[config.mk]
export PLATFORM = ihp-sg13g2
export DESIGN_NAME = ldpc_bitflip_decode_flat
export DESIGN_NICKNAME = d
export VERILOG_FILES = /design/src/rtl/ldpc_bitflip_decode_if.sv /design/src/rtl/ldpc_bitflip_decode.sv /design/src/flat_wrapper.sv
export SDC_FILE = /design/constraint.sdc
export NUM_CORES = 1
export LEC_CHECK = 0
export ABC_AREA = 1
export BUFFER_PORTS_ARGS = -buffer_cell sg13g2_buf_2
export CAP_MARGIN = 10
export CORE_MARGIN = 18
export CORE_UTILIZATION = 48
export CTS_CLUSTER_SIZE = 5
export DETAILED_ROUTE_END_ITERATION = 8
export PLACE_DENSITY = 0.67
export SLEW_MARGIN = 20
export SYNTH_ARGS = -nofsm -noshare
export SYNTH_HDL_FRONTEND = slang
export SYNTH_SLANG_ARGS = --single-unit
[constraint.sdc]
create_clock -name clk -period 10.4 [get_ports clk]
set_input_delay 1.56 -clock clk [delete_from_list [all_inputs] [get_ports clk]]
set_output_delay 1.56 -clock clk [all_outputs]
set_load 0.01 [all_outputs]
[src/rtl/ldpc_bitflip_decode_if.sv]
// Bus bundle for the bit-flipping LDPC decoder: start strobe, received word,
// parity-check matrix, and the decoded result with its status flags.
interface ldpc_bitflip_decode_if #(
    parameter int N        = 11,
    parameter int K        = 6,
    parameter int MAX_ITER = 8
) ();
    localparam int M  = N - K;
    localparam int IW = $clog2(MAX_ITER + 1);

    logic            i_en;
    logic [N-1:0]    codeword_in;
    logic [M*N-1:0]  parity_check;
    logic [K-1:0]    info_bits;
    logic            o_valid;
    logic            o_success;
    logic            o_busy;
    logic [IW-1:0]   iter_count;

    // Requester side: issues words and H, observes results.
    modport master (
        output i_en, codeword_in, parity_check,
        input  info_bits, o_valid, o_success, o_busy, iter_count
    );

    // Decoder side.
    modport slave (
        input  i_en, codeword_in, parity_check,
        output info_bits, o_valid, o_success, o_busy, iter_count
    );
endinterface

[src/rtl/ldpc_bitflip_decode.sv]
// Hard-decision Gallager bit-flipping decoder. Latches one received word and
// H, then alternates syndrome check and flip passes until the syndrome is
// zero or the iteration budget is spent. Reports the K systematic bits.
module ldpc_bitflip_decode #(
    parameter int N        = 11,
    parameter int K        = 6,
    parameter int MAX_ITER = 8
) (
    input  logic                 clk,
    input  logic                 rst_n,
    ldpc_bitflip_decode_if.slave bus
);
    localparam int M  = N - K;
    localparam int IW = $clog2(MAX_ITER + 1);
    localparam int UW = $clog2(M + 1);

    typedef enum logic [1:0] {
        S_IDLE,
        S_SYND,
        S_FLIP,
        S_DONE
    } state_t;

    state_t          state;
    state_t          state_nxt;
    logic [N-1:0]    c;
    logic [M*N-1:0]  h;
    logic [IW-1:0]   iter;
    logic [M-1:0]    s;
    logic [UW-1:0]   u [N];
    logic [UW-1:0]   umax;
    logic [N-1:0]    flip_mask;

    logic [K-1:0]    info_q;
    logic            valid_q;
    logic            success_q;
    logic            busy_q;
    logic [IW-1:0]   iter_count_q;

    // Syndrome of the working word against the latched H (row r is the
    // r-th N-bit slice counted from the top of the flattened vector).
    always_comb begin
        // NOTE: every combinational output gets a default before any branch
        // or loop writes it, so no path can leave it unassigned (no latch).
        s = '0;
        for (int r = 0; r < M; r++) begin
            s[r] = ^(c & h[(M-r)*N-1 -: N]);
        end
    end

    // Per-bit unsatisfied-check count: failing checks that touch bit j.
    always_comb begin
        for (int j = 0; j < N; j++) begin
            u[j] = '0;
            for (int r = 0; r < M; r++) begin
                u[j] = u[j] + UW'(s[r] & h[(M-r-1)*N + j]);
            end
        end
    end

    // Largest count and the mask of every bit that reaches it (ties flip together).
    always_comb begin
        umax      = '0;
        flip_mask = '0;
        for (int j = 0; j < N; j++) begin
            if (u[j] > umax) umax = u[j];
        end
        for (int j = 0; j < N; j++) begin
            flip_mask[j] = (u[j] == umax) && (umax != '0);
        end
    end

    // State register.
    always_ff @(posedge clk) begin
        // NOTE: sequential state uses non-blocking assignments so every
        // register samples pre-edge values regardless of statement order.
        if (!rst_n) state <= S_IDLE;
        else        state <= state_nxt;
    end

    // Next-state logic.
    always_comb begin
        state_nxt = state;
        case (state)
            S_IDLE: if (bus.i_en) state_nxt = S_SYND;
            S_SYND: begin
                if (s == '0)                     state_nxt = S_DONE;
                else if (iter == IW'(MAX_ITER))  state_nxt = S_DONE;
                else                             state_nxt = S_FLIP;
            end
            S_FLIP: state_nxt = S_SYND;
            S_DONE: state_nxt = S_IDLE;
            default: state_nxt = S_IDLE;
        endcase
    end

    // Datapath and result registers.
    always_ff @(posedge clk) begin
        // NOTE: the working word and latched H are cleared on reset as well,
        // so an aborted decode leaves nothing behind that could leak out.
        if (!rst_n) begin
            c            <= '0;
            h            <= '0;
            iter         <= '0;
            info_q       <= '0;
            valid_q      <= 1'b0;
            success_q    <= 1'b0;
            busy_q       <= 1'b0;
            iter_count_q <= '0;
        end else begin
            valid_q <= 1'b0;
            case (state)
                S_IDLE: begin
                    busy_q <= bus.i_en;
                    if (bus.i_en) begin
                        c    <= bus.codeword_in;
                        h    <= bus.parity_check;
                        iter <= '0;
                    end
                end
                S_SYND: busy_q <= 1'b1;
                S_FLIP: begin
                    busy_q <= 1'b1;
                    c      <= c ^ flip_mask;
                    iter   <= iter + IW'(1);
                end
                S_DONE: begin
                    // c is untouched since SYND, so s still reflects the final word.
                    busy_q       <= 1'b1;
                    info_q       <= c[N-1 -: K];
                    success_q    <= (s == '0);
                    iter_count_q <= iter;
                    valid_q      <= 1'b1;
                end
                default: busy_q <= 1'b0;
            endcase
        end
    end

    assign bus.info_bits  = info_q;
    assign bus.o_valid    = valid_q;
    assign bus.o_success  = success_q;
    assign bus.o_busy     = busy_q;
    assign bus.iter_count = iter_count_q;

endmodule

[src/flat_wrapper.sv]
// flat-port wrapper written by rule: the top's interface ports become plain ports
module ldpc_bitflip_decode_flat 
#(
    parameter int N        = 11,
    parameter int K        = 6,
    parameter int MAX_ITER = 8
)
  (clk, rst_n, bus_i_en, bus_codeword_in, bus_parity_check, bus_info_bits, bus_o_valid, bus_o_success, bus_o_busy, bus_iter_count);
  ldpc_bitflip_decode_if #(.N(N), .K(K), .MAX_ITER(MAX_ITER)) bus_i ();
  input  logic clk;
  input  logic rst_n;
  input wire logic [$bits(bus_i.i_en)-1:0] bus_i_en;
  input wire logic [$bits(bus_i.codeword_in)-1:0] bus_codeword_in;
  input wire logic [$bits(bus_i.parity_check)-1:0] bus_parity_check;
  output wire logic [$bits(bus_i.info_bits)-1:0] bus_info_bits;
  output wire logic [$bits(bus_i.o_valid)-1:0] bus_o_valid;
  output wire logic [$bits(bus_i.o_success)-1:0] bus_o_success;
  output wire logic [$bits(bus_i.o_busy)-1:0] bus_o_busy;
  output wire logic [$bits(bus_i.iter_count)-1:0] bus_iter_count;
  assign bus_i.i_en = bus_i_en;
  assign bus_i.codeword_in = bus_codeword_in;
  assign bus_i.parity_check = bus_parity_check;
  assign bus_info_bits = bus_i.info_bits;
  assign bus_o_valid = bus_i.o_valid;
  assign bus_o_success = bus_i.o_success;
  assign bus_o_busy = bus_i.o_busy;
  assign bus_iter_count = bus_i.iter_count;
  ldpc_bitflip_decode #(.N(N), .K(K), .MAX_ITER(MAX_ITER)) u_core (.clk(clk), .rst_n(rst_n), .bus(bus_i));
endmodule
==> results of run 1 <==
## worst register-to-register path, delay by kind of cell, from the launching register on
| kind | cells | stage delay [ns] |
|---|---|---|
| XOR/XNOR | 4 | 0.53 |
| AND/OR/NAND/NOR | 27 | 2.24 |
| multiplexers | 2 | 0.34 |
| buffers and inverters | 4 | 0.49 |
| AO/OA/AOI/OAI | 5 | 0.46 |
| flip-flops | 1 | 0.36 |
## where the power goes
group	total [W]	switching, W	internal (W)
Combinational	0.000871	0.000560	0.000311
Clock	0.000340	0.000106	0.000233
Sequential	0.000563	0.0000481	0.000515
## Yosys cell counts
cell and n:
and2_1 4, nand2b_1 8, xnor2_1 63, buf_8 12, buf_2 2, a21oi_1 133, dfrbpq_1 85, inv_1 142
nand2_2 61, a22oi_1 1, nand2b_2 3, or2_1 2, nor3_1 6, inv_2 5, o21ai_1 84, mux2_2 1
a21oi_2 7, nand4_1 1, inv_4 2, nor2b_1 8, nand3_1 55, nor2_1 66, nand2_1 198, xor2_1 38
a21o_1 3, nand3b_1 1, nor2_2 22, buf_4 4, tiehi 1, buf_1 29, nor4_1 1, mux2_1 1
## sequential cells by signal (all words and copies together) (netlist names)
| signal | flops |
|---|---|
| u_core.bus.info_bits | 6 |
| u_core.bus.iter_count | 4 |
| u_core.bus.o_busy | 1 |
| u_core.bus.o_success | 1 |
| u_core.bus.o_valid | 1 |
| u_core.c | 11 |
| u_core.h | 55 |
| u_core.iter | 4 |
| u_core.state | 2 |
## layout make-up
| class | count | share of cell area [%] |
|---|---|---|
| inverter | 149 | 5.64 |
| sequential | 85 | 28.3 |
| clock buffer | 17 | 5.09 |
| multi-input combinational | 767 | 49.4 |
| tie | 85 | 4.19 |
| clock inverter | 11 | 0.406 |
| timing repair buffer | 123 | 7.06 |
## kinds of logic after synthesis
logic type / after synthesis / synth area share (%)
AOI/OAI and AO/OA: 228 / 16.5
muxes: 2 / 0.297
and+or+nand+nor: 436 / 28.4
xor gates and xnor gates: 101 / 11.4
other: 1 / 0.0565
buffers and inverters: 196 / 10.9
DFF: 85 / 32.4
## worst max-delay path by stage
stage | endpoint | cells after the start
6_report | u_core.c[2] | 42
3_5_place_dp | u_core.c[2] | 42
3_3_place_gp | u_core.c[2] | 40
5_1_grt | u_core.c[2] | 42
4_1_cts | u_core.c[0] | 42
2_1_floorplan | u_core.c[2] | 45
## placed cells by master (no fill, tap or decap), types with 2 or more instances in the layout
cell and instances:
nor2b_1 8, nand2_2 61, o21ai_1 84, tiehi 85, dfrbpq_1 85, nor2_2 22
buf_16 16, nand3_1 55, xor2_1 38, nor3_1 6, a21o_1 3, or2_1 2
buf_2 81, a21oi_2 7, nand2b_2 3, and2_1 4, inv_1 153, inv_4 2
a21oi_1 133, nand2_1 198, nand2b_1 8, xnor2_1 63, nor2_1 66, inv_2 5
buf_1 42
## per-layer routing
layer,share of wire [%],GRT usage (%),up-vias,wire [µm]
Metal3,46,15.8,99,12600
Metal1,-,-,3653,-
Metal5,0.015,0,-,4
Metal4,3.6,0.424,2,977
Metal2,50,21.8,2917,13700
## through the flow
stage	instances	hold slack [ns]	power, W	worst slack (ns)
finish	1237	0.273	0.00177	5.86
global route	1237	0.294	0.00190	5.44
CTS	1237	0.283	0.00177	5.88
detailed placement	1209	0.262	0.00143	5.90
global placement	1209	0.258	0.00141	6.03
floorplan	1133	0.246	0.00128	6.71
==> impl_metrics.tcl, run 1 <==
set metrics [dict create \
    status "finished, violations left" \
    violations "fanout limit" \
    setup_viol_count_final 0 \
    synth_top_area_cell "dfrbpq_1" \
    wirelength_mm 27.3 \
    max_freq_mhz 220 \
    start_kind "register" \
    end_kind "register" \
    cp_slowest_cell "dfrbpq_1" \
    ys_seq_elements 85 \
    slew_headroom_pct 76.6 \
    seq_area_um2 4160 \
    min_period_over_period_pct 43.7 \
    ys_seq_area_share_pct 32.4 \
    path_clk_slew_ns 0.03 \
    numCtsBuffers 17 \
    p_per_area_nw_per_um2 120 \
    worstHoldStart "u_core.iter[3]" \
    crit_start "u_core.c[8]" \
    grt_pass1_wl_mm 42.2 \
    cts_buffer_depth 2 \
    drive_above_1_share_pct 16.1 \
    drv_cap 0 \
    cp_slowest_stage_delay_ns 0.36 \
    critical-path-top-delay-family "simple AND/OR/NAND/NOR gates" \
    dp_hpwl_mm 23.1 \
    min_period_ns 4.54 \
    cpMostUsedCell "nand2_2" \
    die_h_um 200 \
    critPathArrivalTime_ns 4.71 \
    min_to "u_core.iter[3]" \
    worst_hold_path.num_cells 1 \
    dieArea_um2 39800 \
    area_growth_pct 14.7 \
    grt_antenna_before_repair 0 \
    layout.nets 1297 \
    utilization_pct 55.5 \
    firstDrtPassIters 4 \
    skew_ns 0.00979 \
    crit_required_ns 10.57 \
    cts-resized-gates 0 \
    drt-initial-drc-count 371 \
    place_area_um2 13900 \
    p_leak_nw 792 \
    yosysWarnings 1 \
    cp_max_fo 8 \
    reg2regPathDepth 42 \
    rsz0062_at_grt "no" \
    cts_setup_buffers 0 \
    drv_fanout 1 \
    design_area_um2 14700 \
    worst_pin_slew_ns 0.588 \
    cts_tree "done" \
    multi_input_comb_area_um2 7270 \
    grt_usage_pct 9.35 \
    rows 43 \
    grt_pass1_vias 6649 \
    ys_types 32 \
    vias_per_cell 5.39 \
    setup_tns_ns 0 \
    synthTopCellsByArea "dfrbpq_1 (32%), nand2_1 (11%), a21oi_1 (9.4%)" \
    vias 6671 \
    drc 0 \
    clk_latency_ns 0.30 \
    grt_overflow 0 \
    critPathKind "reg -> reg" \
    netlist_area_um2 12800 \
    ctsHoldBuffers 0 \
    gp_congestion 0.518 \
    initial_core_util_pct 48.4 \
    hold_viol_final 0 \
    timing.rr.start "u_core.c[8]" \
    r2r_slack_ns 5.86 \
    numClockSinks 85 \
    tap_cells 0 \
    core_area_um2 26500 \
    hold_class "reg -> reg" \
    ir_worst_vdd_uv 5180 \
    maxSlewViolCount 0 \
    synth.avg_cell_area_um2 12.2 \
    cts_max_level 4 \
    port_buffers 81 \
    nFillCells 1609 \
    grt_max_degree 17 \
    ant_nets 0 \
    r2r_end "u_core.c[2]" \
    wl_per_cell_um 22.0 \
    io_pins 82 \
    diodes 0 \
    root_buffer "buf_8" \
    cp_num_buf_inv 4 \
    die_width_um 200 \
    synth_cells 1049 \
    yosys.area.top_type_share_pct 32.4 \
]
(Power assumes the default switching activity.)
==> run 2: changes to the inputs <==
- clock period: 10.4 -> 4.6 ns (I/O delays scaled with it)
==> run 2 against run 1 <==
Effect of this change: the flow still finishes with violations (fanout limit); die area stayed put; non-clock buffer count is 22 higher; global-route usage is 0.26 points higher; hold slack worse by 0.00069 ns; routed wire length is 3.4% higher; cell area is 1.6% higher; utilization is 0.87 points higher; highest routed layer unchanged; clock-buffer cell count stayed put; first-iteration DRC count is 5.7% lower; combinational power is 130% higher.
==> impl_metrics.tcl, run 2 (synthesis gave the netlist of run 1 again) <==
set metrics [dict create \
    cp_slowest_cell "dfrbpq_2" \
    cp_max_fo 7 \
    numClockSinks 85 \
    critPathArrivalTime_ns 4.39 \
    root_buffer "buf_8" \
    diodes 0 \
    tap_cells 0 \
    ctsHoldBuffers 0 \
    cp_num_buf_inv 2 \
    multi_input_comb_area_um2 7310 \
    min_period_over_period_pct 91.7 \
    grt_pass1_wl_mm 43.1 \
    fin_ws_ns 0.381 \
    maxSlewViolCount 0 \
    slew_headroom_pct 88.5 \
    io_pins 82 \
    drv_cap 0 \
    grt_pass1_vias 6700 \
    setup_tns_ns 0 \
    final_cell_mix "nand2_1 (189), inv_1 (153), a21oi_1 (132)" \
    p_leak_nw 783 \
    numCtsBuffers 17 \
    violations "fanout limit" \
    area_growth_pct 16.5 \
    place_area_um2 14000 \
    top_register "u_core.h" \
    seq_area_um2 4180 \
    grt_usage_pct 9.61 \
    wl_per_cell_um 22.4 \
    cts_tree "done" \
    drt-initial-drc-count 350 \
    gp_congestion 0.508 \
    skew_ns 0.00691 \
    largest_reg_flops 55 \
    ir_worst_vdd_uv 8590 \
    cts_buffer_depth 2 \
    die_h_um 200 \
    min_period_ns 4.22 \
    rows 43 \
    initial_core_util_pct 48.4 \
    dieArea_um2 39800 \
    hold_class "reg -> reg" \
    start_kind "register" \
    wirelength_mm 28.2 \
    vias 6859 \
    cts_max_level 4 \
    crit_required_ns 4.77 \
    drc 0 \
    hold_viol_final 0 \
    final_common_cell "nand2_1" \
    drive_above_1_share_pct 17.8 \
    end_kind "register" \
    dp_hpwl_mm 23.3 \
    drv_fanout 1 \
    setup_viol_count_final 0 \
    ant_nets 0 \
    nFillCells 1574 \
    firstDrtPassIters 4 \
    grt_max_degree 17 \
    cpMostUsedCell "nand2_2" \
    worst_pin_slew_ns 0.288 \
    cp_slowest_stage_delay_ns 0.28 \
    grt_overflow 0 \
    critical-path-top-delay-family "simple AND/OR/NAND/NOR gates" \
    port_buffers 81 \
    max_freq_mhz 237 \
    status "finished, violations left" \
    core_area_um2 26500 \
    design_area_um2 15000 \
    layout.nets 1319 \
    vias_per_cell 5.45 \
    die_width_um 200 \
    grt_antenna_before_repair 0 \
    critPathKind "reg -> reg" \
    p_per_area_nw_per_um2 273 \
    dp_slack_ns 0.180 \
    path_clk_slew_ns 0.03 \
    clk_latency_ns 0.30 \
]
-- run 2: cell types whose count changed in the layout (fill, tap and decap cells not counted), sizes merged --
cell	before	now
buf	140	162
-- run 2: worst reg2reg max path, delay by kind of cell (launching register included) --
| family | cells | stage delay [ns] |
|---|---|---|
| xor+xnor | 2 | 0.25 |
| mux | 2 | 0.37 |
| simple gates | 34 | 2.66 |
| buf+inv | 2 | 0.25 |
| flops | 1 | 0.28 |
| compound gates | 4 | 0.32 |
-- run 2: final cells by class --
class | count | area share (%)
Clock buffer | 17 | 5.01
Clock inverter | 11 | 0.400
Inverter | 149 | 5.55
Multi-Input combinational cell | 767 | 48.9
Sequential cell | 85 | 28.0
Tie cell | 85 | 4.12
Timing Repair Buffer | 145 | 8.09
-- run 2: repair_timing --
| action | CTS | global route |
|---|---|---|
| gates resized for setup | 0 | 24 |
| setup endpoints to repair | 0 | 10 |
| setup buffers | 0 | 17 |
-- run 2: metrics by stage --
stage,hold WS [ns],total power [W],std cells,util (%)
after floorplan,0.246,0.00289,1133,-
after global placement,0.258,0.00317,1214,52.6
after detailed placement,0.268,0.00319,1214,52.6
after CTS,0.278,0.00398,1242,55.7
after global routing,0.299,0.00438,1259,56.4
final,0.273,0.00409,1259,56.4
-- run 2: where the power goes --
part           switching [W]  total (W)  internal, W
Combinational        0.00127    0.00204     0.000762
Clock               0.000244   0.000772     0.000528
Sequential          0.000107    0.00128      0.00117
Total                0.00163    0.00409      0.00246
-- run 2: path summary, 6_finish.rpt --
path | start | cells after the start | slack [ns] | end
hold / removal | u_core.iter[3] | 1 | 0.27 | u_core.iter[3]
setup reg to reg | u_core.c[3] | 44 | 0.38 | u_core.c[4]
hold reg to reg | u_core.iter[3] | 1 | 0.27 | u_core.iter[3]
setup / recovery | u_core.c[3] | 44 | 0.38 | u_core.c[4]
-- run 2: metal layers --
layer,vias up,routed length (µm),GRT usage (%)
Metal1,3690,-,-
Metal2,2992,13800,22.5
Metal3,175,12800,16.1
Metal4,2,1600,0.636
Metal5,-,3,0
